--- config.mk ---
export PLATFORM = ihp-sg13g2
export DESIGN_NAME = mux2_src_ctrl
export DESIGN_NICKNAME = d
export VERILOG_FILES = /design/src/rtl/mux2_src_ctrl.sv
export SDC_FILE = /design/constraint.sdc
export NUM_CORES = 1
export LEC_CHECK = 0
export ABC_AREA = 1
export BUFFER_PORTS_ARGS = -buffer_cell sg13g2_buf_4
export CELL_PAD_IN_SITES_DETAIL_PLACEMENT = 0
export CELL_PAD_IN_SITES_GLOBAL_PLACEMENT = 1
export CORE_AREA = 17 17 168 209
export CTS_BUF_LIST = sg13g2_buf_2 sg13g2_buf_4 sg13g2_buf_8
export DETAILED_ROUTE_END_ITERATION = 7
export DIE_AREA = 0 0 185 226
export GPL_ROUTABILITY_DRIVEN = 1
export HOLD_SLACK_MARGIN = 0.02
export PLACE_DENSITY = 0.62
export SYNTH_ARGS = -nofsm -noshare
export SYNTH_HDL_FRONTEND = slang
export SYNTH_SLANG_ARGS = --single-unit
--- constraint.sdc ---
create_clock -name clk -period 2.4 [get_ports clk]
set_clock_uncertainty 0.1 [all_clocks]
set_input_delay 0.36 -clock clk [delete_from_list [all_inputs] [get_ports clk]]
set_output_delay 0.36 -clock clk [all_outputs]
set_load 0.005 [all_outputs]
--- src/rtl/mux2_src_ctrl.sv ---
`default_nettype none
// ============================================================================
//  Module   : mux2_src_ctrl
//  Purpose  : Source controller for the 8-bit 2:1 multiplexer experiment.
//             Two operands are captured from the board switches under
//             debounced load buttons. The select line is either toggled by a
//             debounced button (MANUAL) or alternated every ALT_DIV cycles
//             (AUTO). A one-cycle strobe marks every change of I0/I1/s.
//  Revision : 1.0 - initial release
// ----------------------------------------------------------------------------
//  Parameters
//    DB_CYCLES : cycles a synchronized button level must persist (2..65535)
//    ALT_DIV   : cycles between select toggles in AUTO mode     (2..65535)
//  Ports
//    clk      in   1  rising-edge clock
//    rst      in   1  synchronous active-high reset
//    sw       in   8  switch data, asynchronous
//    ld0      in   1  raw button, loads sw into I0
//    ld1      in   1  raw button, loads sw into I1
//    btn_sel  in   1  raw button, toggles s in MANUAL mode
//    auto_en  in   1  raw switch, 1 = AUTO alternate mode
//    I0       out  8  multiplexer input 0 (registered)
//    I1       out  8  multiplexer input 1 (registered)
//    s        out  1  multiplexer select (registered)
//    upd      out  1  one-cycle strobe in the first cycle showing new outputs
// ============================================================================
module mux2_src_ctrl #(
  parameter int unsigned DB_CYCLES = 4,
  parameter int unsigned ALT_DIV   = 8
) (
  input  logic       clk,
  input  logic       rst,
  input  logic [7:0] sw,
  input  logic       ld0,
  input  logic       ld1,
  input  logic       btn_sel,
  input  logic       auto_en,
  output logic [7:0] I0,
  output logic [7:0] I1,
  output logic       s,
  output logic       upd
);

  // Button lane indices inside the packed button vectors.
  localparam int unsigned C_NUM_BTN = 3;
  localparam int unsigned C_BTN_LD0 = 0;
  localparam int unsigned C_BTN_LD1 = 1;
  localparam int unsigned C_BTN_SEL = 2;

  // The debounce counter reaching DB_CYCLES-1 while the levels still differ
  // means this is the DB_CYCLES-th consecutive differing cycle.
  localparam logic [15:0] C_DB_LAST  = 16'(DB_CYCLES - 1);
  localparam logic [15:0] C_ALT_LAST = 16'(ALT_DIV - 1);

  typedef enum logic [0:0] {
    ST_MANUAL = 1'b0,
    ST_AUTO   = 1'b1
  } mode_e;

  // --------------------------------------------------------------------------
  // Two-flop synchronizers
  // --------------------------------------------------------------------------
  logic [7:0]           sw_s1_q,   sw_s1_d;
  logic [7:0]           sw_s2_q,   sw_s2_d;
  logic [C_NUM_BTN-1:0] btn_s1_q,  btn_s1_d;
  logic [C_NUM_BTN-1:0] btn_s2_q,  btn_s2_d;
  logic                 auto_s1_q, auto_s1_d;
  logic                 auto_s2_q, auto_s2_d;

  always_comb begin
    sw_s1_d   = sw;
    sw_s2_d   = sw_s1_q;
    btn_s1_d  = {btn_sel, ld1, ld0};
    btn_s2_d  = btn_s1_q;
    auto_s1_d = auto_en;
    auto_s2_d = auto_s1_q;
  end

  always_ff @(posedge clk) begin
    if (rst) begin
      sw_s1_q   <= 8'h00;
      sw_s2_q   <= 8'h00;
      btn_s1_q  <= '0;
      btn_s2_q  <= '0;
      auto_s1_q <= 1'b0;
      auto_s2_q <= 1'b0;
    end else begin
      sw_s1_q   <= sw_s1_d;
      sw_s2_q   <= sw_s2_d;
      btn_s1_q  <= btn_s1_d;
      btn_s2_q  <= btn_s2_d;
      auto_s1_q <= auto_s1_d;
      auto_s2_q <= auto_s2_d;
    end
  end

  // --------------------------------------------------------------------------
  // Debouncers, one per button. Each yields a registered one-cycle press
  // pulse on a 0->1 flip of its debounced level; the pulse is visible in the
  // cycle right after the flip edge.
  // --------------------------------------------------------------------------
  logic [C_NUM_BTN-1:0] w_press;

  for (genvar gi = 0; gi < C_NUM_BTN; gi++) begin : g_debounce
    logic        lvl_q,   lvl_d;
    logic [15:0] cnt_q,   cnt_d;
    logic        press_q, press_d;

    always_comb begin
      lvl_d   = lvl_q;
      cnt_d   = 16'd0;
      press_d = 1'b0;
      if (btn_s2_q[gi] != lvl_q) begin
        if (cnt_q == C_DB_LAST) begin
          lvl_d   = ~lvl_q;
          // Only a rising debounced level counts as a press.
          press_d = ~lvl_q;
        end else begin
          cnt_d = cnt_q + 16'd1;
        end
      end
    end

    always_ff @(posedge clk) begin
      if (rst) begin
        lvl_q   <= 1'b0;
        cnt_q   <= 16'd0;
        press_q <= 1'b0;
      end else begin
        lvl_q   <= lvl_d;
        cnt_q   <= cnt_d;
        press_q <= press_d;
      end
    end

    assign w_press[gi] = press_q;
  end

  // --------------------------------------------------------------------------
  // Mode FSM and alternation counter
  // --------------------------------------------------------------------------
  mode_e       state_q,   state_d;
  logic [15:0] alt_cnt_q, alt_cnt_d;
  logic        w_auto_tog;
  logic        w_man_tog;

  always_comb begin
    state_d    = state_q;
    alt_cnt_d  = 16'd0;
    w_auto_tog = 1'b0;
    w_man_tog  = 1'b0;
    case (state_q)
      ST_MANUAL: begin
        // Counter stays at 0 so the first AUTO toggle is ALT_DIV edges
        // after the mode change.
        w_man_tog = w_press[C_BTN_SEL];
        if (auto_s2_q) begin
          state_d = ST_AUTO;
        end
      end
      ST_AUTO: begin
        // Select-button presses are dropped here; leaving AUTO freezes s
        // and clears the counter without a final toggle.
        if (!auto_s2_q) begin
          state_d = ST_MANUAL;
        end else if (alt_cnt_q == C_ALT_LAST) begin
          w_auto_tog = 1'b1;
        end else begin
          alt_cnt_d = alt_cnt_q + 16'd1;
        end
      end
      default: begin
        state_d = ST_MANUAL;
      end
    endcase
  end

  // --------------------------------------------------------------------------
  // Output registers and update strobe
  // --------------------------------------------------------------------------
  logic [7:0] i0_q,  i0_d;
  logic [7:0] i1_q,  i1_d;
  logic       s_q,   s_d;
  logic       upd_q, upd_d;
  logic       w_toggle;

  always_comb begin
    i0_d     = i0_q;
    i1_d     = i1_q;
    w_toggle = w_man_tog | w_auto_tog;
    s_d      = s_q ^ w_toggle;
    // Loads strobe even when the value does not change; simultaneous events
    // merge into a single strobe.
    upd_d    = w_press[C_BTN_LD0] | w_press[C_BTN_LD1] | w_toggle;
    if (w_press[C_BTN_LD0]) begin
      i0_d = sw_s2_q;
    end
    if (w_press[C_BTN_LD1]) begin
      i1_d = sw_s2_q;
    end
  end

  always_ff @(posedge clk) begin
    if (rst) begin
      state_q   <= ST_MANUAL;
      alt_cnt_q <= 16'd0;
      i0_q      <= 8'h00;
      i1_q      <= 8'h00;
      s_q       <= 1'b0;
      upd_q     <= 1'b0;
    end else begin
      state_q   <= state_d;
      alt_cnt_q <= alt_cnt_d;
      i0_q      <= i0_d;
      i1_q      <= i1_d;
      s_q       <= s_d;
      upd_q     <= upd_d;
    end
  end

  assign I0  = i0_q;
  assign I1  = i1_q;
  assign s   = s_q;
  assign upd = upd_q;

endmodule
`default_nettype wire

# ---- Word-level counts from Yosys, hierarchy flattened
# Index checks and enable logic that the tools add are counted.
dict set report totals {
  regBits 113
  latch_bits 0
  output_inout_bits 18
  ramBits 0
  in_bits 14
  word_cells 62
  n_memories 0
  romBits 0
}
dict set report classes {
  magnitude_cmp 0
  muxes 5
  n_mul 0
  bitwise 15
  eq_ne 7
  n_shift 0
  div_mod_pow 0
  reduce_logical 10
  add_sub_neg 4
}
# op n
set ops {}
lappend ops {{16-bit by 1-bit adder with 16-bit output (second input constant)} 4}
lappend ops {{16-bit by 2-bit equality test with 1-bit output (second input constant)} 3}
lappend ops {{3-bit OR reduction} 6}
lappend ops {{16-bit by 3-bit equality test with 1-bit output (second input constant)} 1}
lappend ops {{1-bit inverter} 11}
lappend ops {{2-bit AND reduction} 3}
lappend ops {{1-bit 2-to-1 mux} 5}
lappend ops {{4-bit OR reduction} 1}
lappend ops {{1-bit inequality test} 3}
lappend ops {{1-bit OR} 3}
lappend ops {{1-bit bitwise XOR} 1}

# ---- Logic depth before layout (Yosys ltp)
dict set report depth {
  word_depth 6
  mapped_depth 9
  mapped_depth_nobuf 9
}

# ---- Worst setup path before layout
# Ideal clock, no wire load.
dict set report synth_timing {
  path_kind {reg2reg}
  start {register g_debounce[0].cnt_q[0]}
  end {register g_debounce[0].cnt_q[15]}
  path_slack_ns 0.995
  setup_ns 0.119
  stages_incl_launch_ff 10
  period_less_slack_ns 1.405
  n_path_buf 0
  required_ns 2.181
  t_arrival_ns 1.186
  path_cell_list {dfrbpq_1 nand2_2 nor3_2 nand4_1 nor3_2 nand4_1 nor3_2 nand2_2 nand2b_2 nor2b_2}
}
dict set report synth_via {
  elab_chain_len 2
  word_cells_on_any_way 3
  cone_classes {add/sub: 1; eq/ne: 1; reduce/logical: 1}
}
# item line
set synth_lines {}
lappend synth_lines {{start: declaration} 106} ;# logic [15:0] cnt_q, cnt_d;
lappend synth_lines {{start signal: assignment} 131} ;# cnt_q <= cnt_d;
lappend synth_lines {{branches (longest 2 deep; another with 16-bit by 1-bit adder with 16-bit output)} n/a}
# Parallel ways; which one is timed is not known.
# A chain may end at the register's enable or synchronous reset.

# ---- Worst setup path in the final report
dict set report layout_timing {
  start {register g_debounce[1].cnt_q[0]}
  end {register g_debounce[1].cnt_q[15]}
}
dict set report layout_via {
  elab_chain_len 2
  word_cells_on_any_way 3
  cone_classes {add/sub: 1; eq/ne: 1; reduce/logical: 1}
}
# item line
set layout_lines {}
lappend layout_lines {{start: declaration} 106}
lappend layout_lines {{start signal: assignment} 131}
lappend layout_lines {{branches (longest 2 deep; another with 16-bit by 1-bit adder with 16-bit output)} n/a}
# Parallel ways; which one is timed is not known.

==> metrics <==
status=finished with violations; violations in the final reports=fanout limit; Static Leakage=1130 nW; Fin Setup TNS=0 ps; worst setup path category=reg -> reg; initial core utilization=0.305; Area growth, synth to finish=28.9%; Critical Path, Cell by Cell=nand2_2, nor3_2, nand4_1, nor3_2, nand4_1, nor3_2, nand2_2, nand2b_2, nor2b_2; die area=41800 um2; critical register-to-register path endpoint=g_debounce[1].cnt_q[15]; Max Buffers Root-to-Sink=3; count of final hold-check violations=0; final worst-path cycle share=0.696; minimum clock period after layout=1670 ps; Worst Setup Slack, final=730 ps; die width=185 um; share of cells above drive strength 1=0.153; Max Freq=599 MHz; Top cell by count, worst path=sg13g2_nor3_2; Metal3 wire length=5030 um; total congestion overflow after global routing=0; slew at the pin closest to its max-slew limit=297 ps; number of well taps=0; Port Buffers=31; height of the die=226 um; type of the most critical hold path=in -> reg; Post-Synthesis Mean Instance Area=17.9 um2; max-fanout violation count=1; Crit path buffers/inverters=0; synthesis-stage register bit count=113; sequential cell area fraction in the yosys report=0.637; Ant. Diodes=0; number of antenna violations at the first check in global routing=0; number of iterations in the first detailed-routing pass=4; relative slew slack=0.882; internal cell power=0.00410 W; post-DR vias/cell=4.92; clock buffer count from CTS=49; Post-route DRC=0; clock tree from TritonCTS=built; category of cells accounting for the largest share of critical-path delay=simple AND/OR/NAND/NOR gates; clock share of power=0.452; Logic pwr share=0.013; total count of max-transition violations in the final report=0; pin count of the biggest net entering global routing=17; setup fix buffers added after clock tree synthesis=0; endpoints failing setup=0; Routability Congestion=0.469; number of nets in the finished design=695; required time at the worst-slack endpoint=2480 ps; Detailed Route WL=12600 um; Wirelength per Cell=18.2 um; Clock transition at path regs=20 ps; Data arrival, critical path=1750 ps; GRT Total Usage=0.0440; r2r worst-path depth=9; Detailed Place HPWL=9160 um; number of gates given a new drive strength after cts=0; Cells on Worst Hold Path=2; Antenna Nets Post-Route=0; worst vdd rail ir drop=3.35 mV; Top Ports=32; worst-case setup slack after placement=727 ps; sequential share of power=0.535; P_sw=0.000710 W; category of the worst setup path capture point=flop; yosys synthesis warning count=1; unrepaired setup endpoints after global routing=no; wire length of the first global-routing pass=21400 um; number of global-route vias before repair=3520; number of fill cells=1814; CP max-delay cell=sg13g2_nand4_1; cell count after synthesis=486; startpoint types=flop; P per Cell Area=430 nW/um2; critical-path maximum fanout=4; Metal4 wire length=53 um; number of hold-repair buffers added at the cts stage=0; number of clock sinks=113; worst-case hold path end point=sw_s1_q[3]; launch instance of the worst register-to-register path=g_debounce[1].cnt_q[0]; worst hold start=sw[3]; Max H-tree Level=5; total routed wire length on the Metal2 layer=7540 um; synth unique cells=22; CORE AREA=28500 um2; max cap viols=0; latest clock arrival within the worst-skew pair=300 ps; netlist area before placement=8690 um2; violation count after the first detailed-route iteration=91; site row count=50; reg2reg setup slack=730 ps; total number of vias=3414; cell chosen for the clock root=sg13g2_buf_8; switching share of power=0.147; delay contributed by the slowest stage of the critical path=240 ps
-- per-layer routing --
| metal | part of all wire | vias up | GRT usage |
|---|---|---|---|
| Metal1 | - | 1964 | - |
| Metal2 | 0.60 | 1435 | 0.118 |
| Metal3 | 0.40 | 15 | 0.0637 |
| Metal4 | 0.0042 | 0 | 0 |
| Metal5 | 0 | - | 0 |
-- final cells by class --
cell class | instances | area, um2 | share of cell area
Clock buffer | 49 | 1160 | 0.103
Clock inverter | 15 | 81.6 | 0.00729
Inverter | 62 | 337 | 0.0302
Multi-Input combinational cell | 296 | 2700 | 0.242
Sequential cell | 113 | 5540 | 0.495
Tie cell | 113 | 820 | 0.0733
Timing Repair Buffer | 46 | 559 | 0.0499
-- registers in the layout (all words and copies together) (netlist names) --
register and count:
alt_cnt_q 16, I1 8, state_q 1, auto_s2_q 1, s 1, g_debounce.lvl_q 3, g_debounce.press_q 3, sw_s1_q 8
btn_s2_q 3, auto_s1_q 1, I0 8, sw_s2_q 8, upd 1, g_debounce.cnt_q 48, btn_s1_q 3
-- power groups by stage --
| stage | Sequential (W) | Clock [W] | Combinational, W |
|---|---|---|---|
| 2_1_floorplan | 0.00260 | 0 | 0.0000410 |
| 4_1_cts | 0.00258 | 0.00222 | 0.0000595 |
| 3_3_place_gp | 0.00260 | 0 | 0.0000591 |
| 6_report | 0.00258 | 0.00218 | 0.0000608 |
| 3_5_place_dp | 0.00260 | 0 | 0.0000592 |
| 5_1_grt | 0.00258 | 0.00232 | 0.0000706 |
-- logic make-up (layout without fill, tap and decap cells) --
group,after synthesis,after routing,synth area share
XOR/XNOR,3,3,0.00501
buffers and inverters,76,172,0.0506
flip-flops,113,113,0.637
AND/OR/NAND/NOR,252,252,0.263
other,1,113,0.000836
AO/OA/AOI/OAI,41,41,0.0428
-- per-stage QoR --
step                 util  hold WS (ps)  power [W]  area, um2  instances
global route        0.393          82.9    0.00496      11200        694
CTS                 0.393          88.7    0.00486      11200        694
detailed placement  0.349           149    0.00266       9960        630
floorplan               -           146    0.00264       9500        598
finish              0.393           113    0.00481      11200        694
global placement    0.349           150    0.00266       9960        630
-- synthesized netlist by cell type (all sizes together) --
library cell,count,share of area
nor3,67,0.080
nand4,11,0.014
dfrbpq,113,0.64
inv,62,0.039
xor2,3,0.0050
nor2b,38,0.041
nor4,11,0.014
and3,1,0.0015
nand2,32,0.030
tiehi,1,0.00084
buf,14,0.012
nand3b,3,0.0044
and2,2,0.0021
nand2b,4,0.0061
nand3,7,0.0073
nor2,76,0.064
o21ai,23,0.024
a21oi,18,0.019
-- how the worst max path moves through the flow --
stage | from | to | slack, ps | cells past startpoint
floorplan | g_debounce[0].cnt_q[0] | g_debounce[0].cnt_q[15] | 990 | 9
global placement | alt_cnt_q[0] | alt_cnt_q[15] | 770 | 9
detailed placement | g_debounce[1].cnt_q[0] | g_debounce[1].cnt_q[15] | 730 | 9
CTS | g_debounce[1].cnt_q[0] | g_debounce[1].cnt_q[15] | 730 | 9
global route | g_debounce[1].cnt_q[0] | g_debounce[1].cnt_q[15] | 510 | 9
finish | g_debounce[1].cnt_q[0] | g_debounce[1].cnt_q[15] | 730 | 9
-- worst reg2reg max path, stage by stage (launching register included) --
cell and delay, ps:
sg13g2_dfrbpq_1 200, sg13g2_nand2_2 80, sg13g2_nor3_2 130, sg13g2_nand4_1 240, sg13g2_nor3_2 170, sg13g2_nand4_1 220, sg13g2_nor3_2 190, sg13g2_nand2_2 90
sg13g2_nand2b_2 40, sg13g2_nor2b_2 90
-- cells in the final DEF, fill, tap and decap left out, drive strengths merged, types with 18 or more instances in the layout --
| master | Yosys | layout |
|---|---|---|
| a21oi | 18 | 18 |
| o21ai | 23 | 23 |
| nor2b | 38 | 38 |
| tiehi | 1 | 113 |
| nor3 | 67 | 67 |
| nor2 | 76 | 76 |
| nand2 | 32 | 32 |
| buf | 14 | 95 |
| dfrbpq | 113 | 113 |
| inv | 62 | 77 |
Note: power is estimated with default switching activity, not from simulation.
